## src/rtl/norm_shift_seq_if.sv

```systemverilog
// Handshake bundle between the significand adder, the normalizer and the rounder.
// The slave modport is the normalizer's view and the master modport is the
// upstream/downstream environment's view.
interface norm_shift_seq_if #(
    parameter int SUM_WIDTH = 48,
    parameter int OUT_WIDTH = 24,
    parameter int LZC_WIDTH = 6,
    parameter int EXP_WIDTH = 10
);
    logic                 in_valid;
    logic                 in_ready;
    logic [SUM_WIDTH-1:0] sum_in;
    logic                 sticky_in;
    logic [EXP_WIDTH-1:0] exp_in;
    logic                 out_valid;
    logic                 out_ready;
    logic [OUT_WIDTH-1:0] mant_out;
    logic                 round_out;
    logic                 sticky_out;
    logic [EXP_WIDTH:0]   exp_out;
    logic [LZC_WIDTH-1:0] lzc_out;
    logic                 zero_out;
    logic                 uf_out;

    modport master (
        output in_valid, sum_in, sticky_in, exp_in, out_ready,
        input  in_ready, out_valid, mant_out, round_out, sticky_out,
               exp_out, lzc_out, zero_out, uf_out
    );

    modport slave (
        input  in_valid, sum_in, sticky_in, exp_in, out_ready,
        output in_ready, out_valid, mant_out, round_out, sticky_out,
               exp_out, lzc_out, zero_out, uf_out
    );
endinterface

```

## src/rtl/norm_shift_seq.sv

```systemverilog
// Iterative post-addition normalizer: shifts the adder magnitude left in coarse
// STEP-bit strides, finishes with one fine shift, then presents the normalized
// significand with round/sticky bits, the corrected exponent and the shift count.
module norm_shift_seq #(
    parameter int SUM_WIDTH = 48,
    parameter int OUT_WIDTH = 24,
    parameter int STEP      = 8,
    parameter int LZC_WIDTH = 6,
    parameter int EXP_WIDTH = 10
) (
    input  logic            clk,
    input  logic            rst_n,
    norm_shift_seq_if.slave bus
);

    localparam int LOW_WIDTH = SUM_WIDTH - OUT_WIDTH - 1;
    localparam int EW1       = EXP_WIDTH + 1;

    typedef enum logic [1:0] {
        IDLE   = 2'd0,
        COARSE = 2'd1,
        FINE   = 2'd2,
        DONE   = 2'd3
    } state_t;

    // Leading zeros of a STEP-bit window; the caller guarantees a set bit.
    function automatic logic [LZC_WIDTH-1:0] lead_zeros(input logic [STEP-1:0] v);
        logic [LZC_WIDTH-1:0] n;
        logic                 found;
        n     = '0;
        found = 1'b0;
        for (int i = STEP - 1; i >= 0; i--) begin
            if (found) begin
                n = n;
            end else if (v[i]) begin
                found = 1'b1;
            end else begin
                n = n + LZC_WIDTH'(1);
            end
        end
        return n;
    endfunction

    state_t               state_q, state_d;
    logic [SUM_WIDTH-1:0] sum_q, sum_d;
    logic [LZC_WIDTH-1:0] lzc_q, lzc_d;
    logic                 sticky_q, sticky_d;
    logic [EXP_WIDTH-1:0] exp_q, exp_d;

    logic                 in_ready_q, in_ready_d;
    logic                 out_valid_q, out_valid_d;
    logic [OUT_WIDTH-1:0] mant_q, mant_d;
    logic                 round_q, round_d;
    logic                 sticky_out_q, sticky_out_d;
    logic [EW1-1:0]       exp_out_q, exp_out_d;
    logic [LZC_WIDTH-1:0] lzc_out_q, lzc_out_d;
    logic                 zero_q, zero_d;
    logic                 uf_q, uf_d;

    logic [SUM_WIDTH-1:0] shifted_s;
    logic [LZC_WIDTH-1:0] fine_p_s;
    logic [EW1-1:0]       exp_diff_s;

    // Next-state, datapath and result computation for the normalizer FSM.
    always_comb begin
        state_d      = state_q;
        sum_d        = sum_q;
        lzc_d        = lzc_q;
        sticky_d     = sticky_q;
        exp_d        = exp_q;
        mant_d       = mant_q;
        round_d      = round_q;
        sticky_out_d = sticky_out_q;
        exp_out_d    = exp_out_q;
        lzc_out_d    = lzc_out_q;
        zero_d       = zero_q;
        uf_d         = uf_q;
        shifted_s    = '0;
        fine_p_s     = '0;
        exp_diff_s   = '0;

        case (state_q)
            IDLE: begin
                if (bus.in_valid) begin
                    sum_d    = bus.sum_in;
                    sticky_d = bus.sticky_in;
                    exp_d    = bus.exp_in;
                    lzc_d    = '0;
                    state_d  = COARSE;
                end else begin
                    state_d  = IDLE;
                end
            end
            COARSE: begin
                if (sum_q == '0) begin
                    // All-zero magnitude: report full-width shift, exponent untouched.
                    lzc_d        = LZC_WIDTH'(SUM_WIDTH);
                    mant_d       = '0;
                    round_d      = 1'b0;
                    sticky_out_d = sticky_q;
                    exp_out_d    = {1'b0, exp_q};
                    lzc_out_d    = LZC_WIDTH'(SUM_WIDTH);
                    zero_d       = 1'b1;
                    uf_d         = 1'b0;
                    state_d      = DONE;
                end else if (sum_q[SUM_WIDTH-1 -: STEP] == '0) begin
                    sum_d   = sum_q << STEP;
                    lzc_d   = lzc_q + LZC_WIDTH'(STEP);
                    state_d = COARSE;
                end else begin
                    state_d = FINE;
                end
            end
            FINE: begin
                fine_p_s     = lead_zeros(sum_q[SUM_WIDTH-1 -: STEP]);
                shifted_s    = sum_q << fine_p_s;
                sum_d        = shifted_s;
                lzc_d        = lzc_q + fine_p_s;
                exp_diff_s   = {1'b0, exp_q} - EW1'(lzc_d);
                mant_d       = shifted_s[SUM_WIDTH-1 -: OUT_WIDTH];
                round_d      = shifted_s[LOW_WIDTH];
                sticky_out_d = (|shifted_s[LOW_WIDTH-1:0]) | sticky_q;
                exp_out_d    = exp_diff_s;
                lzc_out_d    = lzc_d;
                zero_d       = 1'b0;
                // Underflow when the signed exponent is zero or negative.
                uf_d         = exp_diff_s[EW1-1] | (exp_diff_s == '0);
                state_d      = DONE;
            end
            DONE: begin
                if (bus.out_ready) begin
                    state_d = IDLE;
                end else begin
                    state_d = DONE;
                end
            end
            default: begin
                state_d = IDLE;
            end
        endcase

        in_ready_d  = (state_d == IDLE);
        out_valid_d = (state_d == DONE);
    end

    // State, working registers and registered outputs with async reset.
    always_ff @(posedge clk or negedge rst_n) begin
        if (!rst_n) begin
            state_q      <= IDLE;
            sum_q        <= '0;
            lzc_q        <= '0;
            sticky_q     <= 1'b0;
            exp_q        <= '0;
            in_ready_q   <= 1'b1;
            out_valid_q  <= 1'b0;
            mant_q       <= '0;
            round_q      <= 1'b0;
            sticky_out_q <= 1'b0;
            exp_out_q    <= '0;
            lzc_out_q    <= '0;
            zero_q       <= 1'b0;
            uf_q         <= 1'b0;
        end else begin
            state_q      <= state_d;
            sum_q        <= sum_d;
            lzc_q        <= lzc_d;
            sticky_q     <= sticky_d;
            exp_q        <= exp_d;
            in_ready_q   <= in_ready_d;
            out_valid_q  <= out_valid_d;
            mant_q       <= mant_d;
            round_q      <= round_d;
            sticky_out_q <= sticky_out_d;
            exp_out_q    <= exp_out_d;
            lzc_out_q    <= lzc_out_d;
            zero_q       <= zero_d;
            uf_q         <= uf_d;
        end
    end

    assign bus.in_ready   = in_ready_q;
    assign bus.out_valid  = out_valid_q;
    assign bus.mant_out   = mant_q;
    assign bus.round_out  = round_q;
    assign bus.sticky_out = sticky_out_q;
    assign bus.exp_out    = exp_out_q;
    assign bus.lzc_out    = lzc_out_q;
    assign bus.zero_out   = zero_q;
    assign bus.uf_out     = uf_q;

endmodule

```

## src/flat_wrapper.sv

```systemverilog
// flat-port wrapper written by rule: the top's interface ports become plain ports
module norm_shift_seq_flat 
#(
    parameter int SUM_WIDTH = 48,
    parameter int OUT_WIDTH = 24,
    parameter int STEP      = 8,
    parameter int LZC_WIDTH = 6,
    parameter int EXP_WIDTH = 10
)
  (clk, rst_n, bus_in_valid, bus_sum_in, bus_sticky_in, bus_exp_in, bus_out_ready, bus_in_ready, bus_out_valid, bus_mant_out, bus_round_out, bus_sticky_out, bus_exp_out, bus_lzc_out, bus_zero_out, bus_uf_out);
  norm_shift_seq_if #(.SUM_WIDTH(SUM_WIDTH), .OUT_WIDTH(OUT_WIDTH), .LZC_WIDTH(LZC_WIDTH), .EXP_WIDTH(EXP_WIDTH)) bus_i ();
  input  logic clk;
  input  logic rst_n;
  input wire logic [$bits(bus_i.in_valid)-1:0] bus_in_valid;
  input wire logic [$bits(bus_i.sum_in)-1:0] bus_sum_in;
  input wire logic [$bits(bus_i.sticky_in)-1:0] bus_sticky_in;
  input wire logic [$bits(bus_i.exp_in)-1:0] bus_exp_in;
  input wire logic [$bits(bus_i.out_ready)-1:0] bus_out_ready;
  output wire logic [$bits(bus_i.in_ready)-1:0] bus_in_ready;
  output wire logic [$bits(bus_i.out_valid)-1:0] bus_out_valid;
  output wire logic [$bits(bus_i.mant_out)-1:0] bus_mant_out;
  output wire logic [$bits(bus_i.round_out)-1:0] bus_round_out;
  output wire logic [$bits(bus_i.sticky_out)-1:0] bus_sticky_out;
  output wire logic [$bits(bus_i.exp_out)-1:0] bus_exp_out;
  output wire logic [$bits(bus_i.lzc_out)-1:0] bus_lzc_out;
  output wire logic [$bits(bus_i.zero_out)-1:0] bus_zero_out;
  output wire logic [$bits(bus_i.uf_out)-1:0] bus_uf_out;
  assign bus_i.in_valid = bus_in_valid;
  assign bus_i.sum_in = bus_sum_in;
  assign bus_i.sticky_in = bus_sticky_in;
  assign bus_i.exp_in = bus_exp_in;
  assign bus_i.out_ready = bus_out_ready;
  assign bus_in_ready = bus_i.in_ready;
  assign bus_out_valid = bus_i.out_valid;
  assign bus_mant_out = bus_i.mant_out;
  assign bus_round_out = bus_i.round_out;
  assign bus_sticky_out = bus_i.sticky_out;
  assign bus_exp_out = bus_i.exp_out;
  assign bus_lzc_out = bus_i.lzc_out;
  assign bus_zero_out = bus_i.zero_out;
  assign bus_uf_out = bus_i.uf_out;
  norm_shift_seq #(.SUM_WIDTH(SUM_WIDTH), .OUT_WIDTH(OUT_WIDTH), .STEP(STEP), .LZC_WIDTH(LZC_WIDTH), .EXP_WIDTH(EXP_WIDTH)) u_core (.clk(clk), .rst_n(rst_n), .bus(bus_i));
endmodule
```

## config.mk

```make
export PLATFORM = asap7
export DESIGN_NAME = norm_shift_seq_flat
export DESIGN_NICKNAME = d
export VERILOG_FILES = /design/src/rtl/norm_shift_seq_if.sv /design/src/rtl/norm_shift_seq.sv /design/src/flat_wrapper.sv
export SDC_FILE = /design/constraint.sdc
export NUM_CORES = 1
export LEC_CHECK = 0
export BUFFER_PORTS_ARGS = -buffer_cell BUFx2_ASAP7_75t_R
export CORE_ASPECT_RATIO = 2
export CORE_UTILIZATION = 35
export CORNER = WC
export CTS_CLUSTER_DIAMETER = 8
export DETAILED_ROUTE_END_ITERATION = 7
export MAX_ROUTING_LAYER = M5
export PLACE_DENSITY = 0.67
export SLEW_MARGIN = 20
export SYNTH_ARGS = -nofsm -noshare
export SYNTH_HDL_FRONTEND = slang
export SYNTH_SLANG_ARGS = --single-unit
```

## constraint.sdc

```tcl
# times in ps, capacitances in fF
create_clock -name clk -period 1110 [get_ports clk]
set_clock_uncertainty 20 [all_clocks]
set_input_delay 0 -clock clk [delete_from_list [all_inputs] [get_ports clk]]
set_output_delay 0 -clock clk [all_outputs]
set_load 2 [all_outputs]
```

==> impl_metrics.env, run 1 <==
export IMPL_grt_pass1_vias=11500
export IMPL_yosysWarnings=1
export IMPL_portBuffers=109
export IMPL_hpwl_microns=3000
export IMPL_rsz0062_at_grt="no"
export IMPL_cp_arrival_ps=1125
export IMPL_cts_made_buffers=17
export IMPL_hold_viol=0
export IMPL_gp_congestion=0.705
export IMPL_nFillCells=1985
export IMPL_via_per_inst=7.32
export IMPL_synth_seq_cells=114
export IMPL_grt_max_degree=60
export IMPL_period_needed_ps=1067
export IMPL_grt_use_total_pct=13.7
export IMPL_insertion_delay_ps=115
export IMPL_cts_tree="built"
export IMPL_synth_ff_type="DFFASRHQNx1"
export IMPL_drv_cap=0
export IMPL_row_count=103
export IMPL_clk_path_buf_depth=2
export IMPL_fp_coreArea_sq_um=387
export IMPL_fin_nets=1505
export IMPL_synthCells=1055
export IMPL_htree_levels=4
export IMPL_ys_seq_area_share_pct=31.6
export IMPL_post_drt_wl_per_cell_microns=2.52
export IMPL_vias=12100
export IMPL_relSlewSlack_pct=24.0
export IMPL_p_sw_uw=499
export IMPL_post_route_util_pct=44.9
export IMPL_crit_path_start_kind="register"
export IMPL_syn_to_final_growth_pct=27.1
export IMPL_p_sw_share_pct=44.0
export IMPL_clock_fmax_mhz=937
export IMPL_status="complete, no violations"
export IMPL_tns_ps=0
export IMPL_pwr_share_seq_pct=20.5
export IMPL_syn_area_sq_um=137
export IMPL_die_y_microns=30.0
export IMPL_cts_root_buf="BUFx8"
export IMPL_wirelength_microns=4170
export IMPL_route_detailed_drc=0
export IMPL_hold_ws_ps=2.13
export IMPL_drive_gt1_share_pct=41.8
export IMPL_clk_pin_slew_ps=18
export IMPL_grt_pass1_wl_microns=6290
export IMPL_crit_path_top_delay_cell="FAx1"
export IMPL_p_int_uw=633
export IMPL_cp_slowest_stage_delay_ps=119
export IMPL_initial_core_util_pct=35.3
export IMPL_synth_cell_types=44
export IMPL_cts_sinks=114
export IMPL_drt_iter0_markers=416
export IMPL_avgSynthCellArea_sq_um=0.130
export IMPL_crit_path_end_kind="register"
export IMPL_holdCritPathClass="input pin to register"
export IMPL_slew_viol_final=0
export IMPL_die_area_sq_um=479
export IMPL_tightest_slew_ps=243
export IMPL_io_pins=110
export IMPL_power_clock_fraction_pct=13.2
export IMPL_drtAntennaViolNets=0
export IMPL_pwr_share_comb_pct=66.3
export IMPL_gr_total_overflow=0
export IMPL_period_share_pct=96.2
export IMPL_p_per_area_mw_per_mm2=6520
export IMPL_synthArstFlopShare_pct=100
export IMPL_cp_required_ps=1168
export IMPL_critPathKind="register to register"
export IMPL_crit_path_max_fanout=6
export IMPL_setup_violations=0
export IMPL_antenna_diode_count=0
export IMPL_leakage_nw=1720
export IMPL_power_mw=1.13
export IMPL_ir_worst_vdd_uv=1980
export IMPL_drt_pass1_iter_count=4
export IMPL_die_width_microns=16.0
export IMPL_path_cells="BUFx2 > AO21x1 > OR3x1 > AO21x1 > MAJx2 > MAJx2 > INVx1 > FAx1 > INVx1 > OA22x2 > AO32x1 > FAx1 > NOR2x1 > AND5x1 > OA211x2 > AND4x1 > AO221x1"
## critical path, delay by kind of cell, from the launching register on
kind / cells / cell delay (ps)
AOI/OAI and AO/OA: 6 / 280
DFF: 1 / 112
buffers and inverters: 3 / 118
adders and majority gates: 4 / 309
and+or+nand+nor: 4 / 188
## layer usage
metal	wire [microns]	vias up	GRT usage, %
M4	297	169	1.64
M6	0	0	-
M7	0	-	-
M1	-	4444	-
M5	248	0	4.66
M3	2440	785	25.6
M2	1180	6724	18.4
## cell type report
cell class	instances	area, sq um	area share [%]
tap	206	6.01	3.46
multi-input combinational	742	81.4	46.9
clock inverter	6	0.510	0.294
timing repair buffer	354	26.7	15.4
tie	114	4.99	2.87
sequential	114	43.2	24.9
inverter	94	4.21	2.42
clock buffer	26	6.71	3.86
## Yosys cell counts (all sizes together), types with 3 or more instances
library cell | instances | area (sq um)
AOI211 | 9 | 1.57
OAI21 | 54 | 6.30
OR2 | 25 | 2.19
OA222 | 9 | 1.57
XOR2 | 5 | 0.802
BUF | 104 | 8.02
FA | 5 | 1.02
AO221 | 20 | 2.92
INV | 94 | 4.11
AO22 | 11 | 1.44
OA22 | 10 | 1.46
AO32 | 29 | 3.38
NOR2 | 34 | 2.97
XNOR2 | 10 | 1.62
OA211 | 28 | 3.27
AND4 | 17 | 1.74
AOI21 | 21 | 2.45
AO21 | 109 | 9.54
AOI221 | 24 | 4.90
AND3 | 40 | 3.65
AOI22 | 26 | 3.79
AND2 | 48 | 4.20
DFFASRHQN | 114 | 43.2
OR4 | 5 | 0.510
OR3 | 29 | 2.54
MAJ | 3 | 0.394
OA21 | 69 | 7.04
AND5 | 6 | 0.700
NAND2 | 85 | 7.49
## layout by cell type, fill, tap and decap left out, drive strengths merged, types with 2 or more instances in the layout
cell and instances:
NOR2 34, BUF 380, OAI22 2, OAI21 54
AOI21 21, MAJ 3, INV 100, AO32 29
NAND2 85, XNOR2 10, NOR3 2, AND2 48
AO21 109, OA21 69, XOR2 5, AND4 17
OR4 5, NAND3 2, TIEHI 114, AO31 2
OA22 10, AOI211 9, OA222 9, AND3 40
AND5 6, OR2 25, AO221 20, OR3 29
DFFASRHQN 114, AO22 11, AOI221 24, FA 5
AOI22 26, OA211 28
## timing repair
item | in CTS | in global routing
setup buffers | 0 | 1
hold buffers | 217 | 0
setup endpoints to repair | 0 | 2
endpoints found under the hold margin | 124 | 0
## path summary, 6_finish.rpt
path / from / end / slack, ps / cells past startpoint
max: u_core.sum_q[46] / u_core.bus.uf_out / 43 / 17
min: bus_sum_in[21] / u_core.sum_q[21] / 2 / 7
max reg2reg: u_core.sum_q[46] / u_core.bus.uf_out / 43 / 17
min reg2reg: u_core.bus.round_out / u_core.bus.round_out / 62 / 1
max in group asynchronous: rst_n / u_core.bus.in_ready / 940 / 6
min in group asynchronous: rst_n / u_core.bus.zero_out / 20 / 6
## per-stage QoR
step | setup WS, ps | instance area, sq um | std cells
floorplan | 0.971 | 142 | 1168
global placement | 37.9 | 150 | 1400
detailed placement | 17.5 | 150 | 1402
CTS | 12.4 | 173 | 1651
global route | 15.0 | 174 | 1656
finish | 42.6 | 174 | 1656
## power groups by stage
stage	registers, mW	clock network [mW]	logic (mW)
finish	0.232	0.150	0.752
CTS	0.231	0.151	0.734
global route	0.235	0.154	0.780
global placement	0.232	0	0.679
detailed placement	0.232	0	0.685
floorplan	0.214	0	0.611
## cells by family (layout without fill, tap and decap cells)
kind of cell	after synthesis	after routing	synth area share, %
flops	114	114	31.6
other cells	1	114	0.0320
buf+inv	198	480	8.87
xor+xnor	15	15	1.77
compound gates	425	425	37.2
simple gates	294	294	19.5
fa+ha+maj	8	8	1.03
## registers in the layout, summed over array words and instances (netlist names), 2 cells and up
signal               cells
u_core.lzc_q             6
u_core.bus.mant_out     24
u_core.bus.lzc_out       6
u_core.sum_q            48
u_core.bus.exp_out      11
u_core.exp_q            10
u_core.state_q           2
Power figures use the tool's default switching activity.
==> inputs of run 2 (changes only) <==
Settings changed: CORE_UTILIZATION 35 to 42, PLACE_DENSITY 0.67 to 0.75.
==> run 2 against run 1 <==
The run now ends with hold timing unresolved. Utilization grew 9.4 points. Largest cell class unchanged. Die area shrank 15%. Critical path type unchanged. Design area grew 0.49%. Sequential share of layout area shrank 0.12 points. Power shrank 0.16%. First-iteration DRC count grew 0.96%. Combinational power is essentially flat. Sequential power is essentially flat. Via count grew 2.4%.
==> impl_metrics.env, run 2 (synthesis results as in run 1) <==
export IMPL_path_cells="NAND2x1 > OR5x1 > BUFx5 > AND2x2 > XNOR2x2 > NOR2x1 > FAx1 > INVx1 > OA22x2 > AO32x1 > FAx1 > NOR2x1 > AND5x1 > OA211x2 > AND4x1 > AO221x1"
export IMPL_period_share_pct=97.1
export IMPL_io_pins=110
export IMPL_grt_pass1_vias=11400
export IMPL_row_count=94
export IMPL_die_area_sq_um=406
export IMPL_post_route_util_pct=54.2
export IMPL_portBuffers=109
export IMPL_fin_nets=1525
export IMPL_via_per_inst=7.49
export IMPL_cts_sinks=114
export IMPL_violations="hold timing"
export IMPL_drt_iter0_markers=420
export IMPL_multiInputGateArea_sq_um=81.4
export IMPL_drtAntennaViolNets=0
export IMPL_slew_viol_final=0
export IMPL_crit_path_top_delay_cell="DFFASRHQNx1"
export IMPL_critPathKind="register to register"
export IMPL_place_inst=1384
export IMPL_hold_ws_ps=-0.557
export IMPL_hpwl_microns=2630
export IMPL_route_detailed_drc=0
export IMPL_grt_pass1_wl_microns=5890
export IMPL_drive_gt1_share_pct=42.5
export IMPL_crit_path_end_kind="register"
export IMPL_cts_tree="built"
export IMPL_period_needed_ps=1078
export IMPL_clock_fmax_mhz=927
export IMPL_cts_root_buf="BUFx8"
export IMPL_hold_viol=1
export IMPL_status="finished, violations left"
export IMPL_cp_required_ps=1165
export IMPL_htree_levels=4
export IMPL_gr_total_overflow=0
export IMPL_tightest_slew_ps=254
export IMPL_initial_core_util_pct=42.5
export IMPL_nFillCells=1544
export IMPL_instances_no_fill=1657
export IMPL_die_width_microns=14.8
export IMPL_drt_pass1_iter_count=4
export IMPL_grt_max_degree=65
export IMPL_cts_made_buffers=17
export IMPL_gp_congestion=0.628
export IMPL_wirelength_microns=3840
export IMPL_p_per_area_mw_per_mm2=6480
export IMPL_die_y_microns=27.5
export IMPL_insertion_delay_ps=126
export IMPL_rsz0062_at_grt="no"
export IMPL_setup_violations=0
export IMPL_vias=12400
export IMPL_post_drt_wl_per_cell_microns=2.32
export IMPL_grt_use_total_pct=14.9
export IMPL_cp_arrival_ps=1133
export IMPL_dp_slack_ps=-7.79
export IMPL_clk_pin_slew_ps=18
export IMPL_holdCritPathClass="input pin to register"
export IMPL_drv_cap=0
export IMPL_crit_path_start_kind="register"
export IMPL_layout_commonest_cell="BUFx2"
export IMPL_largest_register_ffs=48
export IMPL_relSlewSlack_pct=20.5
export IMPL_clk_path_buf_depth=2
export IMPL_fp_coreArea_sq_um=322
export IMPL_cp_slowest_stage_delay_ps=126
export IMPL_fin_ws_ps=31.8
export IMPL_leakage_nw=1740
export IMPL_regMostFlops="u_core.sum_q"
export IMPL_ir_worst_vdd_uv=2120
export IMPL_most_common_layout_cells="BUFx2, DFFASRHQNx1, TIEHIx1"
export IMPL_crit_path_max_fanout=50
export IMPL_seqCellArea_sq_um=43.2
export IMPL_antenna_diode_count=0
export IMPL_syn_to_final_growth_pct=27.7
==> run 2: cell types whose count changed in the layout (fill, tap and decap cells not counted), sizes merged <==
| cell | previous run | this run |
|---|---|---|
| BUF | 380 | 399 |
==> run 2: area by class of cell <==
| type | instances | area share (%) |
|---|---|---|
| Clock buffer | 25 | 3.81 |
| Sequential cell | 114 | 24.7 |
| Multi-Input combinational cell | 742 | 46.6 |
| Clock inverter | 6 | 0.292 |
| Tap cell | 188 | 3.14 |
| Inverter | 94 | 2.41 |
| Timing Repair Buffer | 374 | 16.1 |
| Tie cell | 114 | 2.85 |
==> run 2: worst paths after layout <==
check	start	end	slack [ps]	depth (start not counted)
max in group asynchronous	rst_n	u_core.bus.in_ready	897	7
hold / removal	bus_sum_in[23]	u_core.sum_q[23]	-0.6	7
hold reg to reg	u_core.bus.mant_out[3]	u_core.bus.mant_out[3]	62	1
setup reg to reg	u_core.sum_q[47]	u_core.bus.uf_out	32	16
min in group asynchronous	rst_n	u_core.bus.mant_out[3]	7	7
setup / recovery	u_core.sum_q[47]	u_core.bus.uf_out	32	16
==> run 2: repair_timing <==
action | CTS | global route
hold endpoints to repair | 119 | 5
endpoints found under the setup margin | 1 | 2
pin swaps | 1 | 1
hold buffers | 227 | 5
setup buffers | 2 | 4
cloned | 0 | 0
==> run 2: through the flow <==
step	instance area (sq um)	total power, mW	setup TNS (ps)
detailed placement	149	0.907	-7.79
floorplan	142	0.825	0
global placement	149	0.893	0
CTS	173	1.11	0
finish	175	1.13	0
global route	175	1.17	0
==> run 2: layer usage <==
layer	up-vias	global-route usage (%)	part of all wire, %	routed length (microns)
M7	-	-	0	0
M5	0	2.73	2.5	98
M3	1065	24.2	52	2010
M2	6764	25.5	32	1240
M1	4484	-	-	-
M6	0	-	0	0
M4	103	3.10	13	504
==> run 2: critical path, delay by kind of cell (launching register included) <==
kind | cells | cell delay (ps)
buf+inv | 2 | 120
fa+ha+maj | 2 | 157
simple gates | 7 | 369
flops | 1 | 126
compound gates | 4 | 177
xor+xnor | 1 | 56
==> run 2: report_power, final <==
part	total [mW]	switching (mW)	internal [mW]
Sequential	0.233	0.0628	0.170
Clock	0.149	0.0476	0.102
Combinational	0.749	0.380	0.367
Total	1.13	0.491	0.639
==> inputs of run 3 (changes only) <==
Settings changed: PLACE_DENSITY 0.75 to 0.71, RECOVER_POWER set to 25, SKIP_LAST_GASP set to 1.
==> run 3 against run 2 <==
The flow finishes with violations (slew limit). Fmax is 1.0% higher. Worst setup slack better by 11 ps. Clock power is 5% lower. Utilization is 0.46 points lower. Combinational power is 1% lower. Critical endpoint unchanged. Largest cell class unchanged.
==> impl_metrics.env, run 3 (synthesis results as in run 1) <==
export IMPL_grt_use_total_pct=14.9
export IMPL_r2r_end="u_core.bus.uf_out"
export IMPL_wl_m2_microns=1270
export IMPL_reg2reg_slack_ps=43
export IMPL_die_y_microns=27.5
export IMPL_cp_slowest_stage_delay_ps=134
export IMPL_holdCritPathClass="input pin to register"
export IMPL_critPathKind="register to register"
export IMPL_wirelength_microns=3800
export IMPL_portBuffers=109
export IMPL_slew_viol_final=116
export IMPL_status="finished, violations left"
export IMPL_hpwl_microns=2620
export IMPL_vias=12300
export IMPL_maxUsedRoutingLayer="M5"
export IMPL_drtAntennaViolNets=0
export IMPL_crit_path_top_delay_cell="DFFASRHQNx1"
export IMPL_insertion_delay_ps=119
export IMPL_crit_path_max_fanout=9
export IMPL_clk_pin_slew_ps=18
export IMPL_die_area_sq_um=406
export IMPL_period_share_pct=96.2
export IMPL_cp_arrival_ps=1126
export IMPL_grt_pass1_wl_microns=5860
export IMPL_power_mw=1.11
export IMPL_dp_slack_ps=1.60
export IMPL_tightest_slew_ps=489
export IMPL_route_detailed_drc=0
export IMPL_path_cells="NAND2x1 > OR5x1 > AO21x1 > MAJx2 > MAJx2 > INVx1 > FAx1 > INVx1 > OA22x2 > AO32x1 > FAx1 > NOR2x1 > AND5x1 > OA211x2 > AND4x1 > AO221x1"
export IMPL_via_per_inst=7.46
export IMPL_wl_m4_microns=447
export IMPL_largest_register_ffs=48
export IMPL_drt_iter0_markers=341
export IMPL_post_drt_wl_per_cell_microns=2.31
export IMPL_initial_core_util_pct=42.5
export IMPL_drt_pass1_iter_count=6
export IMPL_rsz0062_at_grt="no"
export IMPL_io_pins=110
export IMPL_tns_ps=0
export IMPL_leakage_nw=1710
export IMPL_fin_nets=1513
export IMPL_cts_root_buf="BUFx8"
export IMPL_clock_fmax_mhz=937
export IMPL_drive_gt1_share_pct=42.1
export IMPL_hold_ws_ps=1.73
export IMPL_antenna_diode_count=0
export IMPL_post_route_util_pct=53.8
export IMPL_hold_path_depth=7
export IMPL_cts_made_buffers=17
export IMPL_period_needed_ps=1067
export IMPL_gr_total_overflow=0
export IMPL_p_per_area_mw_per_mm2=6430
export IMPL_crit_path_end_kind="register"
export IMPL_gp_congestion=0.675
export IMPL_crit_path_start_kind="register"
export IMPL_row_count=94
export IMPL_fin_ws_ps=42.5
export IMPL_setup_violations=0
export IMPL_cts_sinks=114
export IMPL_ir_worst_vdd_uv=1850
export IMPL_syn_to_final_growth_pct=26.6
export IMPL_hold_viol=0
export IMPL_cp_required_ps=1168
export IMPL_violations="slew limit"
export IMPL_grt_pass1_vias=11000
export IMPL_reg2reg_from="u_core.sum_q[46]"
export IMPL_most_common_layout_cells="BUFx2, DFFASRHQNx1, TIEHIx1"
export IMPL_worstHoldEndpoint="u_core.sum_q[9]"
export IMPL_drv_cap=0
export IMPL_cts_tree="built"
export IMPL_layout_commonest_cell="BUFx2"
export IMPL_grt_max_degree=69
export IMPL_die_width_microns=14.8
export IMPL_relSlewSlack_pct=-53.0
export IMPL_dr_wl_m3_microns=1990
export IMPL_regMostFlops="u_core.sum_q"
export IMPL_clk_path_buf_depth=2
export IMPL_hold_start="bus_sum_in[9]"
export IMPL_fp_coreArea_sq_um=322
export IMPL_htree_levels=4
export IMPL_ff2ff_path_depth=16
[run 3: cell types whose count changed in the layout (fill, tap and decap cells not counted), sizes merged]
cell | before | now
BUF | 399 | 380
INV | 100 | 108
[run 3: worst max-delay path by stage]
stage | from | endpoint | slack (ps)
finish | u_core.sum_q[46] | u_core.bus.uf_out | 43
global route | u_core.sum_q[46] | u_core.bus.uf_out | 8
CTS | u_core.sum_q[46] | u_core.bus.uf_out | 56
detailed placement | u_core.sum_q[46] | u_core.bus.uf_out | 2
global placement | u_core.sum_q[46] | u_core.bus.uf_out | 34
floorplan | u_core.sum_q[45] | u_core.bus.uf_out | 1
[run 3: area by class of cell]
type / count / area [sq um]
fillers: 1608 / 149
multi-input cells: 742 / 81.4
flip-flops and latches: 114 / 43.2
repair buffers: 362 / 27.1
clock buffers: 18 / 5.48
well taps: 188 / 5.48
tie cells: 114 / 4.99
inverters: 94 / 4.21
clock inverters: 14 / 1.31
[run 3: per-layer routing]
| layer | vias up | GRT usage (%) |
|---|---|---|
| M5 | 0 | 2.61 |
| M2 | 6688 | 26.2 |
| M3 | 1033 | 24.1 |
| M6 | 0 | - |
| M7 | - | - |
| M4 | 91 | 2.57 |
| M1 | 4460 | - |
[run 3: repair_timing]
| action | in CTS | in global routing |
|---|---|---|
| hold buffers | 225 | 1 |
| hold endpoints to repair | 137 | 1 |
| endpoints found under the setup margin | 1 | 0 |
| setup buffers | 2 | 0 |
[run 3: power breakdown]
part / switching, mW / internal [mW]
logic: 0.377 / 0.362
registers: 0.0624 / 0.170
clock network: 0.0525 / 0.0886
[run 3: per-stage QoR]
stage,instances,instance area [sq um]
finish,1646,173
detailed placement,1382,149
global route,1646,173
floorplan,1168,142
global placement,1380,149
CTS,1641,173
[run 3: worst max-delay path, delay by kind of cell (launching register included)]
| family | cells | cell delay [ps] |
|---|---|---|
| AOI/OAI and AO/OA | 5 | 231 |
| buffers and inverters | 2 | 63 |
| and+or+nand+nor | 5 | 282 |
| DFF | 1 | 134 |
| adders and majority gates | 4 | 297 |
